## src/rtl/sipo_frame_ctrl.sv

```systemverilog
// sipo_frame_ctrl: serial-in/parallel-out frame receiver.
// Accepts start / WIDTH data / optional even parity / stop frames, one bit per
// bit_en strobe, and holds each good word for a ready/valid consumer.
module sipo_frame_ctrl #(
  parameter int unsigned WIDTH     = 8,
  parameter bit          PARITY_EN = 1'b1
) (
  input  logic             clk,
  input  logic             rst,
  input  logic             bit_en,
  input  logic             sin,
  input  logic             out_ready,
  output logic [WIDTH-1:0] data,
  output logic             out_valid,
  output logic             busy,
  output logic             frame_err,
  output logic             overrun
);

  localparam int unsigned CNT_W = $clog2(WIDTH);

  typedef enum logic [1:0] {
    IDLE   = 2'd0,
    SHIFT  = 2'd1,
    PARITY = 2'd2,
    STOP   = 2'd3
  } state_t;

  state_t             state_q, state_d;
  logic [CNT_W-1:0]   cnt_q, cnt_d;
  logic [WIDTH-1:0]   shift_q, shift_d;
  logic               par_bad_q, par_bad_d;
  logic [WIDTH-1:0]   data_q, data_d;
  logic               out_valid_q, out_valid_d;
  logic               busy_q, busy_d;
  logic               frame_err_q, frame_err_d;
  logic               overrun_q, overrun_d;

  logic               handshake;
  logic               frame_good;

  assign handshake  = out_valid_q & out_ready;
  // Parity is ignored entirely when the frame carries no parity bit.
  assign frame_good = sin & ~(PARITY_EN & par_bad_q);

  // State and output registers, synchronous reset.
  always_ff @(posedge clk) begin
    if (rst) begin
      state_q     <= IDLE;
      cnt_q       <= '0;
      shift_q     <= '0;
      par_bad_q   <= 1'b0;
      data_q      <= '0;
      out_valid_q <= 1'b0;
      busy_q      <= 1'b0;
      frame_err_q <= 1'b0;
      overrun_q   <= 1'b0;
    end else begin
      state_q     <= state_d;
      cnt_q       <= cnt_d;
      shift_q     <= shift_d;
      par_bad_q   <= par_bad_d;
      data_q      <= data_d;
      out_valid_q <= out_valid_d;
      busy_q      <= busy_d;
      frame_err_q <= frame_err_d;
      overrun_q   <= overrun_d;
    end
  end

  // Next-state, frame sequencing and output-holding decisions.
  always_comb begin
    state_d     = state_q;
    cnt_d       = cnt_q;
    shift_d     = shift_q;
    par_bad_d   = par_bad_q;
    data_d      = data_q;
    out_valid_d = out_valid_q;
    frame_err_d = 1'b0;
    overrun_d   = 1'b0;

    // A consumer handshake frees the holding register unless refilled below.
    if (handshake) begin
      out_valid_d = 1'b0;
    end

    if (bit_en) begin
      unique case (state_q)
        IDLE: begin
          if (!sin) begin
            state_d = SHIFT;
            cnt_d   = '0;
          end
        end
        SHIFT: begin
          shift_d = {shift_q[WIDTH-2:0], sin};
          if (cnt_q == CNT_W'(WIDTH - 1)) begin
            cnt_d   = '0;
            state_d = PARITY_EN ? PARITY : STOP;
          end else begin
            cnt_d = cnt_q + CNT_W'(1);
          end
        end
        PARITY: begin
          par_bad_d = (^shift_q) ^ sin;
          state_d   = STOP;
        end
        STOP: begin
          state_d   = IDLE;
          par_bad_d = 1'b0;
          if (!frame_good) begin
            frame_err_d = 1'b1;
          end else if (!out_valid_q || out_ready) begin
            data_d      = shift_q;
            out_valid_d = 1'b1;
          end else begin
            overrun_d = 1'b1;
          end
        end
        default: state_d = IDLE;
      endcase
    end

    busy_d = (state_d != IDLE);
  end

  assign data      = data_q;
  assign out_valid = out_valid_q;
  assign busy      = busy_q;
  assign frame_err = frame_err_q;
  assign overrun   = overrun_q;

endmodule
```

## config.mk

```make
export PLATFORM = asap7
export DESIGN_NAME = sipo_frame_ctrl
export DESIGN_NICKNAME = d
export VERILOG_FILES = /design/src/rtl/sipo_frame_ctrl.sv
export SDC_FILE = /design/constraint.sdc
export NUM_CORES = 1
export LEC_CHECK = 0
export BUFFER_PORTS_ARGS = -buffer_cell BUFx2_ASAP7_75t_R
export CAP_MARGIN = 0
export CELL_PAD_IN_SITES_DETAIL_PLACEMENT = 0
export CELL_PAD_IN_SITES_GLOBAL_PLACEMENT = 1
export CORE_MARGIN = 1
export CORE_UTILIZATION = 45
export CORNER = BC
export CTS_BUF_LIST = BUFx16f_ASAP7_75t_R
export DETAILED_ROUTE_END_ITERATION = 7
export PLACE_DENSITY_LB_ADDON = 0.1
export SLEW_MARGIN = 30
export SYNTH_ARGS = -nofsm -noshare
export SYNTH_HDL_FRONTEND = slang
export SYNTH_SLANG_ARGS = --single-unit
```

## constraint.sdc

```tcl
# times in ps, capacitances in fF
create_clock -name clk -period 250 [get_ports clk]
set_clock_uncertainty 15 [all_clocks]
set_input_delay 25 -clock clk [delete_from_list [all_inputs] [get_ports clk]]
set_output_delay 25 -clock clk [all_outputs]
set_load 3 [all_outputs]
```

==> results of run 1 <==
[metal layers]
layer	track usage	up-vias	wire length (um)	part of all wire
M7	0	-	0	0
M3	0.110	41	135	0.51
M4	0.0134	14	14	0.053
M2	0.103	587	106	0.40
M5	0.0205	0	9	0.034
M1	-	465	-	-
M6	0	0	0	0
[sequential cells by signal (all words and copies together) (netlist names)]
signal and flops:
busy 1, cnt_q 3, data 8, frame_err 1, out_valid 1, overrun 1
par_bad_q 1, shift_q 8, state_q 2
[cells in the mapped netlist]
cell / count / area (sq um)
BUFx2: 6 / 0.437
XNOR2x1: 1 / 0.175
AOI211x1: 2 / 0.350
DFFHQNx1: 26 / 7.58
OA211x2: 17 / 1.98
AOI221x1: 1 / 0.204
INVx1: 23 / 1.01
XOR2x2: 1 / 0.160
OAI21x1: 1 / 0.117
OR2x2: 2 / 0.175
INVx3: 1 / 0.0729
AOI21x1: 3 / 0.350
OR4x1: 2 / 0.204
INVx4: 1 / 0.0875
AND3x1: 3 / 0.262
OR3x1: 5 / 0.437
AND4x2: 1 / 0.117
OA21x2: 3 / 0.306
NAND2x1: 21 / 1.84
XNOR2x2: 6 / 0.962
AND2x2: 1 / 0.0875
BUFx6f: 3 / 0.437
NOR2x1: 1 / 0.0875
AO21x1: 5 / 0.437
[logic make-up (layout without fill, tap and decap cells)]
family,count (synthesis),in the layout,share of synthesized area
AND/OR/NAND/NOR,36,36,0.179
AO/OA/AOI/OAI,32,32,0.210
buffers and inverters,34,47,0.114
XOR/XNOR,8,8,0.0726
flip-flops,26,26,0.424
[how the worst max path moves through the flow]
stage | startpoint | endpoint | depth (start not counted)
2_1_floorplan | state_q[0] | data[5] | 7
3_3_place_gp | state_q[0] | data[5] | 5
3_5_place_dp | state_q[0] | data[5] | 5
4_1_cts | state_q[0] | shift_q[0] | 4
5_1_grt | state_q[0] | shift_q[7] | 4
6_report | state_q[1] | data[4] | 5
[stage by stage]
| step | instance area, sq um | hold WS (ps) |
|---|---|---|
| 2_1_floorplan | 17.9 | 21.1 |
| 3_3_place_gp | 19.7 | 25.0 |
| 3_5_place_dp | 19.7 | 25.2 |
| 4_1_cts | 20.7 | 3.77 |
| 5_1_grt | 20.7 | 4.59 |
| 6_report | 20.7 | 2.38 |
[final cells by class]
type                            count  area (sq um)
Fill cell                         220          18.2
Multi-Input combinational cell     76          8.25
Sequential cell                    26          7.58
Timing Repair Buffer               19          1.41
Tap cell                           46          1.34
Inverter                           25          1.17
Clock buffer                        3         0.962
[worst register-to-register path, stage delays in order (launching register included)]
cell,delay [ps]
DFFHQNx1,43
INVx3,10
AND3x1,22
AND4x2,46
NAND2x1,12
OA211x2,26
[power by group]
part,switching [uW],internal [uW]
combinational,18.6,22.0
sequential,4.75,164
clock,56.0,110
total,79.3,295
==> results.sh, run 1 <==
export IMPL_p_leak_uw=0.0135
export IMPL_grt_pass1_vias=1090
export IMPL_ys_types=24
export IMPL_vias=1107
export IMPL_ant_nets=0
export IMPL_dp_final_hpwl_um=204
export IMPL_worst_pin_slew_ps=66.9
export IMPL_portBuffers=16
export IMPL_holdPathEnd="out_valid"
export IMPL_cts_tree="built"
export IMPL_finalWorstSetupSlack_ps=71.9
export IMPL_startpoint_type="register"
export IMPL_crit_type="register to register"
export IMPL_dieArea_sq_um=68.9
export IMPL_h_tree_depth=1
export IMPL_endpoint_kind="register"
export IMPL_r2r_setup_slack_ps=72
export IMPL_cts_hold_buf=1
export IMPL_min_from="out_ready"
export IMPL_total_power_uw=375
export IMPL_r2r_start="state_q[1]"
export IMPL_avgRoutedWirePerCell_um=1.36
export IMPL_critical_path_max_stage_delay_ps=46
export IMPL_dieHeight_um=8.30
export IMPL_final_min_clock_period_ps=178
export IMPL_drtIter0Drc=7
export IMPL_pre_cts_ws_ps=68.0
export IMPL_grt_setup_unrepaired="false"
export IMPL_drive_above_1_share=0.369
export IMPL_grt_max_degree=18
export IMPL_cts_repair_resized=0
export IMPL_wl_um=266
export IMPL_fin_util=0.533
export IMPL_drv_slew=0
export IMPL_io_pins=17
export IMPL_layout_commonest_cell="DFFHQNx1"
export IMPL_hold_depth=3
export IMPL_cp_slowest_cell="AND4x2"
export IMPL_setup_viol=0
export IMPL_critPathMaxFanout=14
export IMPL_outcome="completed"
export IMPL_cts_setup_buffers=0
export IMPL_synthCells=136
export IMPL_crit_required_ps=260
export IMPL_path_buf_inv=1
export IMPL_via_per_inst=5.68
export IMPL_coreArea_sq_um=38.9
export IMPL_power_density_nw_per_um2=18100
export IMPL_layout_worst_path_cycle_share=0.712
export IMPL_instances_no_fill=195
export IMPL_insertion_delay_ps=30
export IMPL_antenna_cells=0
export IMPL_path_clk_slew_ps=11
export IMPL_max_slew_margin_rel=0.791
export IMPL_overflow=0
export IMPL_clock_path_buffers=2
export IMPL_tns_ps=0
export IMPL_row_count=23
export IMPL_track_usage=0.0509
export IMPL_die_x_um=8.30
export IMPL_worst_endpoint_arrival_ps=188
export IMPL_syn_nets=141
export IMPL_r2r_end="data[4]"
export IMPL_hold_viol=0
export IMPL_yosysSeqAreaShare=0.424
export IMPL_drv_cap=0
export IMPL_nets=156
export IMPL_path_delay_family="simple AND/OR/NAND/NOR gates"
export IMPL_root_buffer="BUFx16f"
export IMPL_drc=0
export IMPL_irDropWorstVdd_v=0.00591
export IMPL_initial_core_util=0.460
export IMPL_synth_seq_cells=26
export IMPL_place_gp_congestion=0.458
export IMPL_hold_path_class="input port to register"
export IMPL_cts_sinks=26
export IMPL_firstDrtPassIters=2
export IMPL_placed_cells=191
export IMPL_layout_common_cells="26 x DFFHQNx1, 23 x INVx1, 21 x NAND2x1, 17 x OA211x2, 17 x BUFx2"
export IMPL_area_growth_pct=15.9
export IMPL_fmax_ghz=5.61
export IMPL_syn_area_per_cell_sq_um=0.131
export IMPL_grt_pass1_wl_um=449
export IMPL_syn_area_sq_um=17.9
export IMPL_rr_worst_depth=5
export IMPL_yosys_warnings=1
export IMPL_crit_chain="INVx3 > AND3x1 > AND4x2 > NAND2x1 > OA211x2"
export IMPL_cts_buffers_inserted=3
Power figures use the tool's default switching activity.
==> inputs of run 2 (changes only) <==
--- a/config.mk
+++ b/config.mk
@@ -5,6 +5,7 @@
 export SDC_FILE = /design/constraint.sdc
 export NUM_CORES = 1
 export LEC_CHECK = 0
+export ABC_AREA = 1
 export BUFFER_PORTS_ARGS = -buffer_cell BUFx2_ASAP7_75t_R
 export CAP_MARGIN = 0
 export CELL_PAD_IN_SITES_DETAIL_PLACEMENT = 0
==> constraint.sdc (replaced) <==
# times in ps, capacitances in fF
create_clock -name clk -period 170 [get_ports clk]
set_clock_uncertainty 15 [all_clocks]
set_input_delay 17 -clock clk [delete_from_list [all_inputs] [get_ports clk]]
set_output_delay 17 -clock clk [all_outputs]
set_load 3 [all_outputs]
==> results.sh, run 2 <==
export IMPL_outcome="completed"
export IMPL_ys_types=22
export IMPL_r2r_setup_slack_ps=2
export IMPL_p_int_uw=437
export IMPL_p_comb_frac=0.123
export IMPL_crit_type="register to register"
export IMPL_synth_seq_cells=26
export IMPL_worst_endpoint_arrival_ps=172
export IMPL_layout_common_cells="34 x OA21x2, 31 x INVx1, 26 x DFFHQNx1, 20 x BUFx2, 10 x BUFx3"
export IMPL_synth_most_common_cell="OA21x2"
export IMPL_dp_final_hpwl_um=205
export IMPL_final_min_clock_period_ps=168
export IMPL_grt_pass1_vias=1140
export IMPL_cts_setup_buffers=0
export IMPL_hold_path_class="input port to register"
export IMPL_power_switching_uw=118
export IMPL_hold_depth=4
export IMPL_min_from="out_ready"
export IMPL_area_growth_pct=25.6
export IMPL_synthTopCellsByArea="DFFHQNx1 44%, OA21x2 20%, INVx1 8.1%"
export IMPL_dieHeight_um=8.21
export IMPL_cts_tree="built"
export IMPL_worst_pin_slew_ps=55.0
export IMPL_rr_worst_depth=7
export IMPL_place_gp_congestion=0.489
export IMPL_instances_no_fill=212
export IMPL_row_count=22
export IMPL_sw_frac_of_total=0.212
export IMPL_coreArea_sq_um=36.6
export IMPL_antenna_cells=0
export IMPL_firstDrtPassIters=3
export IMPL_drc=0
export IMPL_syn_area_sq_um=17.4
export IMPL_crit_required_ps=175
export IMPL_setup_viol=0
export IMPL_yosys_warnings=1
export IMPL_num_fill_cells=200
export IMPL_avgRoutedWirePerCell_um=1.31
export IMPL_via_per_inst=5.36
export IMPL_synth_top_area_cell="DFFHQNx1"
export IMPL_synthFlopType="DFFHQNx1"
export IMPL_fmax_ghz=5.97
export IMPL_netlist_area_leader_share=0.437
export IMPL_drive_above_1_share=0.482
export IMPL_synth_common_cells="34 x OA21x2, 32 x INVx1, 26 x DFFHQNx1"
export IMPL_drv_cap=0
export IMPL_grt_setup_unrepaired="true"
export IMPL_placed_cells=205
export IMPL_clkPwrFrac=0.438
export IMPL_endpoint_kind="register"
export IMPL_tns_ps=0
export IMPL_layout_worst_path_cycle_share=0.985
export IMPL_yosysSeqAreaShare=0.437
export IMPL_portBuffers=16
export IMPL_track_usage=0.0559
export IMPL_wl_um=277
export IMPL_die_x_um=8.21
export IMPL_h_tree_depth=1
export IMPL_clock_path_buffers=2
export IMPL_grt_pass1_wl_um=475
export IMPL_hold_viol=0
export IMPL_drtIter0Drc=39
export IMPL_r2r_end="par_bad_q"
export IMPL_max_slew_margin_rel=0.828
export IMPL_cts_buffers_inserted=3
export IMPL_grt_max_degree=25
export IMPL_r2r_start="shift_q[4]"
export IMPL_nets=175
export IMPL_synthArstFlopShare=0
export IMPL_syn_nets=142
export IMPL_drv_slew=0
export IMPL_initial_core_util=0.475
export IMPL_irDropWorstVdd_v=0.00763
export IMPL_insertion_delay_ps=30
export IMPL_dieArea_sq_um=67.4
export IMPL_holdPathEnd="overrun"
export IMPL_critPathMaxFanout=2
export IMPL_p_leak_uw=0.0145
export IMPL_io_pins=17
export IMPL_p_seq_frac=0.439
export IMPL_fin_util=0.596
export IMPL_power_density_nw_per_um2=25400
export IMPL_ant_nets=0
export IMPL_path_clk_slew_ps=10
export IMPL_cts_sinks=26
export IMPL_vias=1136
export IMPL_syn_area_per_cell_sq_um=0.127
export IMPL_root_buffer="BUFx16f"
export IMPL_design_area_sq_um=21.8
export IMPL_place_area_sq_um=20.5
export IMPL_synthCells=137
export IMPL_overflow=0
export IMPL_startpoint_type="register"
export IMPL_layout_commonest_cell="OA21x2"
[run 2: changes by cell type after synthesis, moves of 3 or more]
cell	delta
OR3x1	-4
OA211x2	-16
NAND2x1	-12
XNOR2x2	-4
AND3x1	+3
OA21x2	+31
INVx1	+9
BUFx2	-4
BUFx6f	-3
[run 2: worst max-delay path by stage]
stage                           from         end  cells past startpoint
after global routing      shift_q[5]   par_bad_q                      7
after detailed placement  shift_q[5]   par_bad_q                      7
after global placement    shift_q[5]   par_bad_q                      7
final                     shift_q[4]   par_bad_q                      7
after floorplan           state_q[0]  shift_q[0]                      5
after CTS                 shift_q[5]   par_bad_q                      7
[run 2: what timing repair did]
action	CTS	global route
endpoints found under the hold margin	6	0
endpoints found under the setup margin	0	1
resized for setup	0	1
hold buffers	4	0
[run 2: critical path, cell delays in order, from the launching register on]
cell and delay (ps):
DFFHQNx1 42, XOR2x1 23, XOR2x1 19, XOR2x2 27, INVx2 6, NAND2x1 8, NAND2x1 8, AOI21x1 9
[run 2: area by class of cell]
class / count / area, sq um / share of cell area
clock buffer: 3 / 0.962 / 0.0441
inverter: 35 / 1.63 / 0.0749
multi-input combinational: 74 / 8.02 / 0.368
sequential: 26 / 7.58 / 0.348
tap: 44 / 1.28 / 0.0588
timing repair buffer: 30 / 2.33 / 0.107
[run 2: power by group through the flow]
| stage | registers [uW] | logic [uW] | clock network, uW |
|---|---|---|---|
| 2_1_floorplan | 250 | 51.1 | 0 |
| 5_1_grt | 244 | 70.5 | 253 |
| 4_1_cts | 244 | 67.6 | 245 |
| 3_5_place_dp | 250 | 65.0 | 0 |
| 6_report | 244 | 68.0 | 243 |
| 3_3_place_gp | 250 | 64.6 | 0 |
[run 2: kinds of logic (layout without fill, tap and decap cells)]
| family | after synthesis | count (layout) | share of synthesized area |
|---|---|---|---|
| xor+xnor | 7 | 7 | 0.0663 |
| compound gates | 44 | 44 | 0.271 |
| flops | 26 | 26 | 0.437 |
| simple gates | 23 | 23 | 0.124 |
| buf+inv | 37 | 68 | 0.102 |
[run 2: metrics by stage]
stage	total power (uW)	hold WS (ps)	setup WS (ps)
2_1_floorplan	301	-3.27	0.907
3_3_place_gp	314	12.5	2.39
3_5_place_dp	315	12.8	0.883
4_1_cts	557	5.02	3.59
5_1_grt	567	5.15	-0.972
6_report	555	5.36	2.48
[run 2: layer usage]
metal | wire (um) | global-route usage | share of wire
M6 | 0 | 0 | 0
M2 | 121 | 0.120 | 0.44
M3 | 126 | 0.110 | 0.45
M7 | 0 | 0 | 0
M4 | 19 | 0.0221 | 0.069
M5 | 9 | 0.0226 | 0.032
